[config.mk]
export PLATFORM = ihp-sg13g2
export DESIGN_NAME = div_sequencer_flat
export DESIGN_NICKNAME = d
export VERILOG_FILES = /design/src/rtl/div_sequencer_if.sv /design/src/rtl/div_sequencer.sv /design/src/flat_wrapper.sv
export SDC_FILE = /design/constraint.sdc
export NUM_CORES = 1
export LEC_CHECK = 0
export BUFFER_PORTS_ARGS = -buffer_cell sg13g2_buf_1
export CAP_MARGIN = 20
export CORE_AREA = 20 20 83 86
export CTS_CLUSTER_SIZE = 7
export DETAILED_ROUTE_END_ITERATION = 7
export DIE_AREA = 0 0 103 106
export HOLD_SLACK_MARGIN = 0.02
export PLACE_DENSITY = 0.48
export SETUP_SLACK_MARGIN = 0.1
export SYNTH_ARGS = -nofsm -noshare
export SYNTH_HDL_FRONTEND = slang
export SYNTH_SLANG_ARGS = --single-unit
[constraint.sdc]
create_clock -name clk -period 0.9 [get_ports clk]
set_clock_uncertainty 0.05 [all_clocks]
set_input_delay 0 -clock clk [delete_from_list [all_inputs] [get_ports clk]]
set_output_delay 0 -clock clk [all_outputs]
set_load 0.02 [all_outputs]
[src/rtl/div_sequencer_if.sv]
// rtl/div_sequencer_if.sv - divider sequencer to bitslice row control interface
// Master is the sequencer; slave is the bitslice row together with the host start/done side.
interface div_sequencer_if;
  logic start;
  logic op1_sign;
  logic op2_sign;
  logic op1_zero;
  logic trial_cout;
  logic load_acc;
  logic store_acc;
  logic load_divh;
  logic load_divl;
  logic inv_op1;
  logic op1_inv_cin;
  logic inv_op2;
  logic op2_inv_cin;
  logic acc_inv_cin;
  logic inv_result;
  logic result_inv_cin;
  logic inv_rem;
  logic result_np_0;
  logic store_quot;
  logic store_rem;
  logic busy;
  logic done;
  logic div_zero;

  modport master (
    input  start, op1_sign, op2_sign, op1_zero, trial_cout,
    output load_acc, store_acc, load_divh, load_divl,
    output inv_op1, op1_inv_cin, inv_op2, op2_inv_cin, acc_inv_cin,
    output inv_result, result_inv_cin, inv_rem, result_np_0,
    output store_quot, store_rem, busy, done, div_zero
  );

  modport slave (
    output start, op1_sign, op2_sign, op1_zero, trial_cout,
    input  load_acc, store_acc, load_divh, load_divl,
    input  inv_op1, op1_inv_cin, inv_op2, op2_inv_cin, acc_inv_cin,
    input  inv_result, result_inv_cin, inv_rem, result_np_0,
    input  store_quot, store_rem, busy, done, div_zero
  );
endinterface

[src/rtl/div_sequencer.sv]
// rtl/div_sequencer.sv - control FSM for a signed restoring bitslice divider row
// Loads operand magnitudes, runs WIDTH trial-subtract/shift steps, then sign-corrects and stores.
module div_sequencer #(
  parameter int WIDTH = 8,
  parameter int CW    = 4
) (
  input  logic           clk,
  input  logic           rst,
  div_sequencer_if.master bus
);

  typedef enum logic [2:0] {IDLE, LOAD, ITER, STORE, DONE} state_t;

  localparam logic [CW-1:0] LAST = CW'(WIDTH - 1);

  state_t        state;
  state_t        state_nxt;
  logic [CW-1:0] cnt;
  logic          s1;
  logic          s2;
  logic          z;

  always_ff @(posedge clk or posedge rst) begin
    if (rst) begin
      state <= IDLE;
      cnt   <= '0;
      s1    <= 1'b0;
      s2    <= 1'b0;
      z     <= 1'b0;
    end else begin
      state <= state_nxt;
      case (state)
        IDLE: begin
          if (bus.start) begin
            s1 <= bus.op1_sign;
            s2 <= bus.op2_sign;
            z  <= bus.op1_zero;
          end
        end
        LOAD: cnt <= '0;
        // Saturate at the last iteration so the counter never reaches WIDTH.
        ITER: if (cnt != LAST) cnt <= cnt + CW'(1);
        default: ;
      endcase
    end
  end

  always_comb begin
    state_nxt          = state;
    bus.load_acc       = 1'b0;
    bus.store_acc      = 1'b0;
    bus.load_divh      = 1'b0;
    bus.load_divl      = 1'b0;
    bus.inv_op1        = 1'b0;
    bus.op1_inv_cin    = 1'b0;
    bus.inv_op2        = 1'b0;
    bus.op2_inv_cin    = 1'b0;
    bus.acc_inv_cin    = 1'b0;
    bus.inv_result     = 1'b0;
    bus.result_inv_cin = 1'b0;
    bus.inv_rem        = 1'b0;
    bus.result_np_0    = 1'b1;
    bus.store_quot     = 1'b0;
    bus.store_rem      = 1'b0;
    bus.busy           = 1'b0;
    bus.done           = 1'b0;
    bus.div_zero       = 1'b0;
    case (state)
      IDLE: begin
        if (bus.start) state_nxt = LOAD;
      end
      LOAD: begin
        bus.busy        = 1'b1;
        bus.load_acc    = 1'b1;
        bus.store_acc   = 1'b1;
        bus.load_divh   = 1'b1;
        bus.load_divl   = 1'b1;
        bus.inv_op1     = s1;
        bus.op1_inv_cin = s1;
        bus.inv_op2     = s2;
        bus.op2_inv_cin = s2;
        state_nxt       = z ? STORE : ITER;
      end
      ITER: begin
        // No borrow keeps the difference; a borrow restores by shifting only.
        bus.busy        = 1'b1;
        bus.acc_inv_cin = 1'b1;
        bus.load_divh   = bus.trial_cout;
        bus.result_np_0 = ~bus.trial_cout;
        if (cnt == LAST) state_nxt = STORE;
      end
      STORE: begin
        bus.busy = 1'b1;
        if (!z) begin
          bus.store_quot     = 1'b1;
          bus.store_rem      = 1'b1;
          bus.inv_result     = s1 ^ s2;
          bus.result_inv_cin = s1 ^ s2;
          bus.inv_rem        = s2;
        end
        state_nxt = DONE;
      end
      DONE: begin
        bus.done     = 1'b1;
        bus.div_zero = z;
        state_nxt    = IDLE;
      end
      default: state_nxt = IDLE;
    endcase
  end

endmodule

[src/flat_wrapper.sv]
// flat-port wrapper written by rule: the top's interface ports become plain ports
module div_sequencer_flat 
#(
  parameter int WIDTH = 8,
  parameter int CW    = 4
)
  (clk, rst, bus_start, bus_op1_sign, bus_op2_sign, bus_op1_zero, bus_trial_cout, bus_load_acc, bus_store_acc, bus_load_divh, bus_load_divl, bus_inv_op1, bus_op1_inv_cin, bus_inv_op2, bus_op2_inv_cin, bus_acc_inv_cin, bus_inv_result, bus_result_inv_cin, bus_inv_rem, bus_result_np_0, bus_store_quot, bus_store_rem, bus_busy, bus_done, bus_div_zero);
  div_sequencer_if bus_i ();
  input  logic clk;
  input  logic rst;
  input wire logic [$bits(bus_i.start)-1:0] bus_start;
  input wire logic [$bits(bus_i.op1_sign)-1:0] bus_op1_sign;
  input wire logic [$bits(bus_i.op2_sign)-1:0] bus_op2_sign;
  input wire logic [$bits(bus_i.op1_zero)-1:0] bus_op1_zero;
  input wire logic [$bits(bus_i.trial_cout)-1:0] bus_trial_cout;
  output wire logic [$bits(bus_i.load_acc)-1:0] bus_load_acc;
  output wire logic [$bits(bus_i.store_acc)-1:0] bus_store_acc;
  output wire logic [$bits(bus_i.load_divh)-1:0] bus_load_divh;
  output wire logic [$bits(bus_i.load_divl)-1:0] bus_load_divl;
  output wire logic [$bits(bus_i.inv_op1)-1:0] bus_inv_op1;
  output wire logic [$bits(bus_i.op1_inv_cin)-1:0] bus_op1_inv_cin;
  output wire logic [$bits(bus_i.inv_op2)-1:0] bus_inv_op2;
  output wire logic [$bits(bus_i.op2_inv_cin)-1:0] bus_op2_inv_cin;
  output wire logic [$bits(bus_i.acc_inv_cin)-1:0] bus_acc_inv_cin;
  output wire logic [$bits(bus_i.inv_result)-1:0] bus_inv_result;
  output wire logic [$bits(bus_i.result_inv_cin)-1:0] bus_result_inv_cin;
  output wire logic [$bits(bus_i.inv_rem)-1:0] bus_inv_rem;
  output wire logic [$bits(bus_i.result_np_0)-1:0] bus_result_np_0;
  output wire logic [$bits(bus_i.store_quot)-1:0] bus_store_quot;
  output wire logic [$bits(bus_i.store_rem)-1:0] bus_store_rem;
  output wire logic [$bits(bus_i.busy)-1:0] bus_busy;
  output wire logic [$bits(bus_i.done)-1:0] bus_done;
  output wire logic [$bits(bus_i.div_zero)-1:0] bus_div_zero;
  assign bus_i.start = bus_start;
  assign bus_i.op1_sign = bus_op1_sign;
  assign bus_i.op2_sign = bus_op2_sign;
  assign bus_i.op1_zero = bus_op1_zero;
  assign bus_i.trial_cout = bus_trial_cout;
  assign bus_load_acc = bus_i.load_acc;
  assign bus_store_acc = bus_i.store_acc;
  assign bus_load_divh = bus_i.load_divh;
  assign bus_load_divl = bus_i.load_divl;
  assign bus_inv_op1 = bus_i.inv_op1;
  assign bus_op1_inv_cin = bus_i.op1_inv_cin;
  assign bus_inv_op2 = bus_i.inv_op2;
  assign bus_op2_inv_cin = bus_i.op2_inv_cin;
  assign bus_acc_inv_cin = bus_i.acc_inv_cin;
  assign bus_inv_result = bus_i.inv_result;
  assign bus_result_inv_cin = bus_i.result_inv_cin;
  assign bus_inv_rem = bus_i.inv_rem;
  assign bus_result_np_0 = bus_i.result_np_0;
  assign bus_store_quot = bus_i.store_quot;
  assign bus_store_rem = bus_i.store_rem;
  assign bus_busy = bus_i.busy;
  assign bus_done = bus_i.done;
  assign bus_div_zero = bus_i.div_zero;
  div_sequencer #(.WIDTH(WIDTH), .CW(CW)) u_core (.clk(clk), .rst(rst), .bus(bus_i));
endmodule
==> results.sh <==
export IMPL_grtUsageTotal=0.0354
export IMPL_layout_common_cells="buf_1, buf_8, buf_2"
export IMPL_num_vias=566
export IMPL_dieWidth_um=103
export IMPL_timing_final_crit_share=1.03
export IMPL_maxCapViolCount=0
export IMPL_startpoint_type="flip-flop"
export IMPL_yosysWarningCount=1
export IMPL_drt_initial_drc_count=38
export IMPL_postSynthCellCount=62
export IMPL_ios=25
export IMPL_area_delta_synth_final_pct=85.0
export IMPL_row_count=16
export IMPL_hold_path_class="in2async"
export IMPL_crit_slowest_cell="dfrbpq_2"
export IMPL_seqCellArea_um2=495
export IMPL_crit_fanout=4
export IMPL_syn_area_um2=1000
export IMPL_setup_viol=10
export IMPL_antenna_cells=0
export IMPL_p_leak_nw=140
export IMPL_grt_antenna_before_repair=0
export IMPL_cts_root_buf="buf_2"
export IMPL_dr_pass1_iters=4
export IMPL_vias_per_cell=4.84
export IMPL_grt_overflow_total=0
export IMPL_synth_area_mux_share=0.0904
export IMPL_postSynthAreaPerCell_um2=16.2
export IMPL_crit_buf_inv=2
export IMPL_end_kind="output pin"
export IMPL_worst_pin_slew_ps=134
export IMPL_failed_checks="setup timing"
export IMPL_dieArea_um2=10900
export IMPL_synth_compound_area_frac=0.0832
export IMPL_status="finished with violations"
export IMPL_grt_start_max_net_pins=7
export IMPL_ys_seq_area_frac=0.488
export IMPL_period_minus_slack_ps=929
export IMPL_setup_ws_ps=-29.2
export IMPL_ys_types=22
export IMPL_drv_fanout=0
export IMPL_finalHoldViolCount=0
export IMPL_synthSimpleGateAreaFrac=0.246
export IMPL_route_detailed_drc=0
export IMPL_port_buffers=24
export IMPL_hpwl_mm=1.72
export IMPL_grt_first_pass_wirelength_mm=4.00
export IMPL_rsz0062_at_grt="true"
export IMPL_initial_utilization=0.266
export IMPL_grt_pass1_vias=580
export IMPL_tap_cells=0
export IMPL_tritoncts="done"
export IMPL_cpMostUsedCell="buf_2"
export IMPL_fillers=225
export IMPL_drt_wl_total_mm=2.71
export IMPL_layout_drive_gt1_share=0.479
export IMPL_routabilityCongestion=0.505
export IMPL_layout_commonest_cell="buf_1"
export IMPL_wl_per_cell_um=23.2
export IMPL_finalSetupTns_ps=-95.8
export IMPL_power_total_w=0.00286
export IMPL_crit_family="simple AND/OR/NAND/NOR gates"
export IMPL_floorplan_core_area_um2=3770
export IMPL_slew_headroom=0.946
export IMPL_powerDensity_nw_per_um2=1540
export IMPL_ys_seq_elements=10
export IMPL_dp_cells=85
export IMPL_synth_comb_area_leader="simple AND/OR/NAND/NOR gates"
export IMPL_postRouteAntennaNets=0
export IMPL_max_stage_delay_ps=210
export IMPL_die_h_um=106
export IMPL_clockBufferDepth=2
export IMPL_crit_chain="nor2b_2, nand2_2, buf_2, nor3_2, buf_2"
export IMPL_syn_num_nets=69
export IMPL_fin_nets=125
export IMPL_clk_latency_ps=170
export IMPL_required_ps=850
export IMPL_critPathKind="reg2out"
export IMPL_path_clk_slew_ps=70
export IMPL_stdcell_count=117
export IMPL_synth_xor_area_frac=0.0145
export IMPL_max_clock_freq_ghz=1.08
export IMPL_arrival_ps=880
export IMPL_cts_buffers=3
export IMPL_multiInputGateArea_um2=484
export IMPL_ir_worst_vdd_mv=10.2
export IMPL_htree_levels=1
export IMPL_cts_sinks=10
export IMPL_finalMaxSlewViolations=0
export IMPL_timing_hold_ws_ps=71.6
## through the flow
step / util / setup WS [ps] / area (µm²)
after CTS: 0.466 / -25.2 / 1760
after global placement: 0.316 / 11.2 / 1190
after global routing: 0.492 / -87.1 / 1860
final: 0.492 / -29.2 / 1860
after floorplan: - / 98.5 / 1030
after detailed placement: 0.316 / 38.6 / 1190
## cells in the mapped netlist
master,count,share of area
nand2_1,7,0.051
inv_1,3,0.016
a21oi_2,1,0.014
nand2b_1,1,0.0090
nor2_1,2,0.014
nor2_2,3,0.033
xnor2_1,1,0.014
nor2b_2,1,0.013
a21oi_1,2,0.018
nor2b_1,2,0.018
inv_4,1,0.011
o21ai_1,4,0.036
mux2_1,5,0.090
and2_1,6,0.054
nand3b_1,1,0.013
nand3_1,1,0.0090
dfrbpq_1,10,0.49
buf_1,6,0.043
a221oi_1,1,0.014
nor3_1,2,0.018
inv_2,1,0.0072
nand2b_2,1,0.014
## area by class of cell
type,count,share of cell area
clock buffer,4,0.0186
sequential,10,0.267
inverter,5,0.0205
timing repair buffer,57,0.433
multi-input combinational,41,0.261
## where the power goes
group / switching (W) / total, W / internal (W)
sequential: 0.000111 / 0.000976 / 0.000865
clock: 0.000106 / 0.000185 / 0.0000790
combinational: 0.000672 / 0.00170 / 0.00103
total: 0.000888 / 0.00286 / 0.00197
## state kept, by name (all words and copies together) (netlist names)
| register | count |
|---|---|
| u_core.s2 | 1 |
| u_core.state | 3 |
| u_core.z | 1 |
| u_core.s1 | 1 |
| u_core.cnt | 4 |
## worst paths after layout
| path | startpoint | end | slack (ps) | cells past startpoint |
|---|---|---|---|---|
| setup / recovery | u_core.state[1] | bus_result_inv_cin | -30 | 5 |
| hold / removal | rst | u_core.s1 | 70 | 2 |
| setup reg to reg | u_core.state[1] | u_core.cnt[0] | 0 | 6 |
| hold reg to reg | u_core.cnt[3] | u_core.cnt[2] | 260 | 1 |
| max in group asynchronous | rst | u_core.cnt[2] | 550 | 3 |
| min in group clk | bus_start | u_core.state[0] | 70 | 4 |
## cell families (layout without fill, tap and decap cells)
| group | after synthesis | in the layout |
|---|---|---|
| AO/OA/AOI/OAI | 8 | 8 |
| AND/OR/NAND/NOR | 27 | 27 |
| buffers and inverters | 11 | 66 |
| XOR/XNOR | 1 | 1 |
| multiplexers | 5 | 5 |
| flip-flops | 10 | 10 |
## layer usage
metal | wire (µm) | global-route usage | up-vias
Metal5 | 0 | 0 | -
Metal4 | 34 | 0 | 0
Metal3 | 1060 | 0.0500 | 4
Metal2 | 1620 | 0.0989 | 247
Metal1 | - | - | 315
## what timing repair did
action                                 in CTS  in global routing
hold buffers                                3                  0
endpoints found under the hold margin       3                  0
setup buffers                              20                  5
pin swaps                                   6                  4
setup endpoints to repair                  22                 28
gates resized for setup                    41                 12
(Power assumes the default switching activity.)
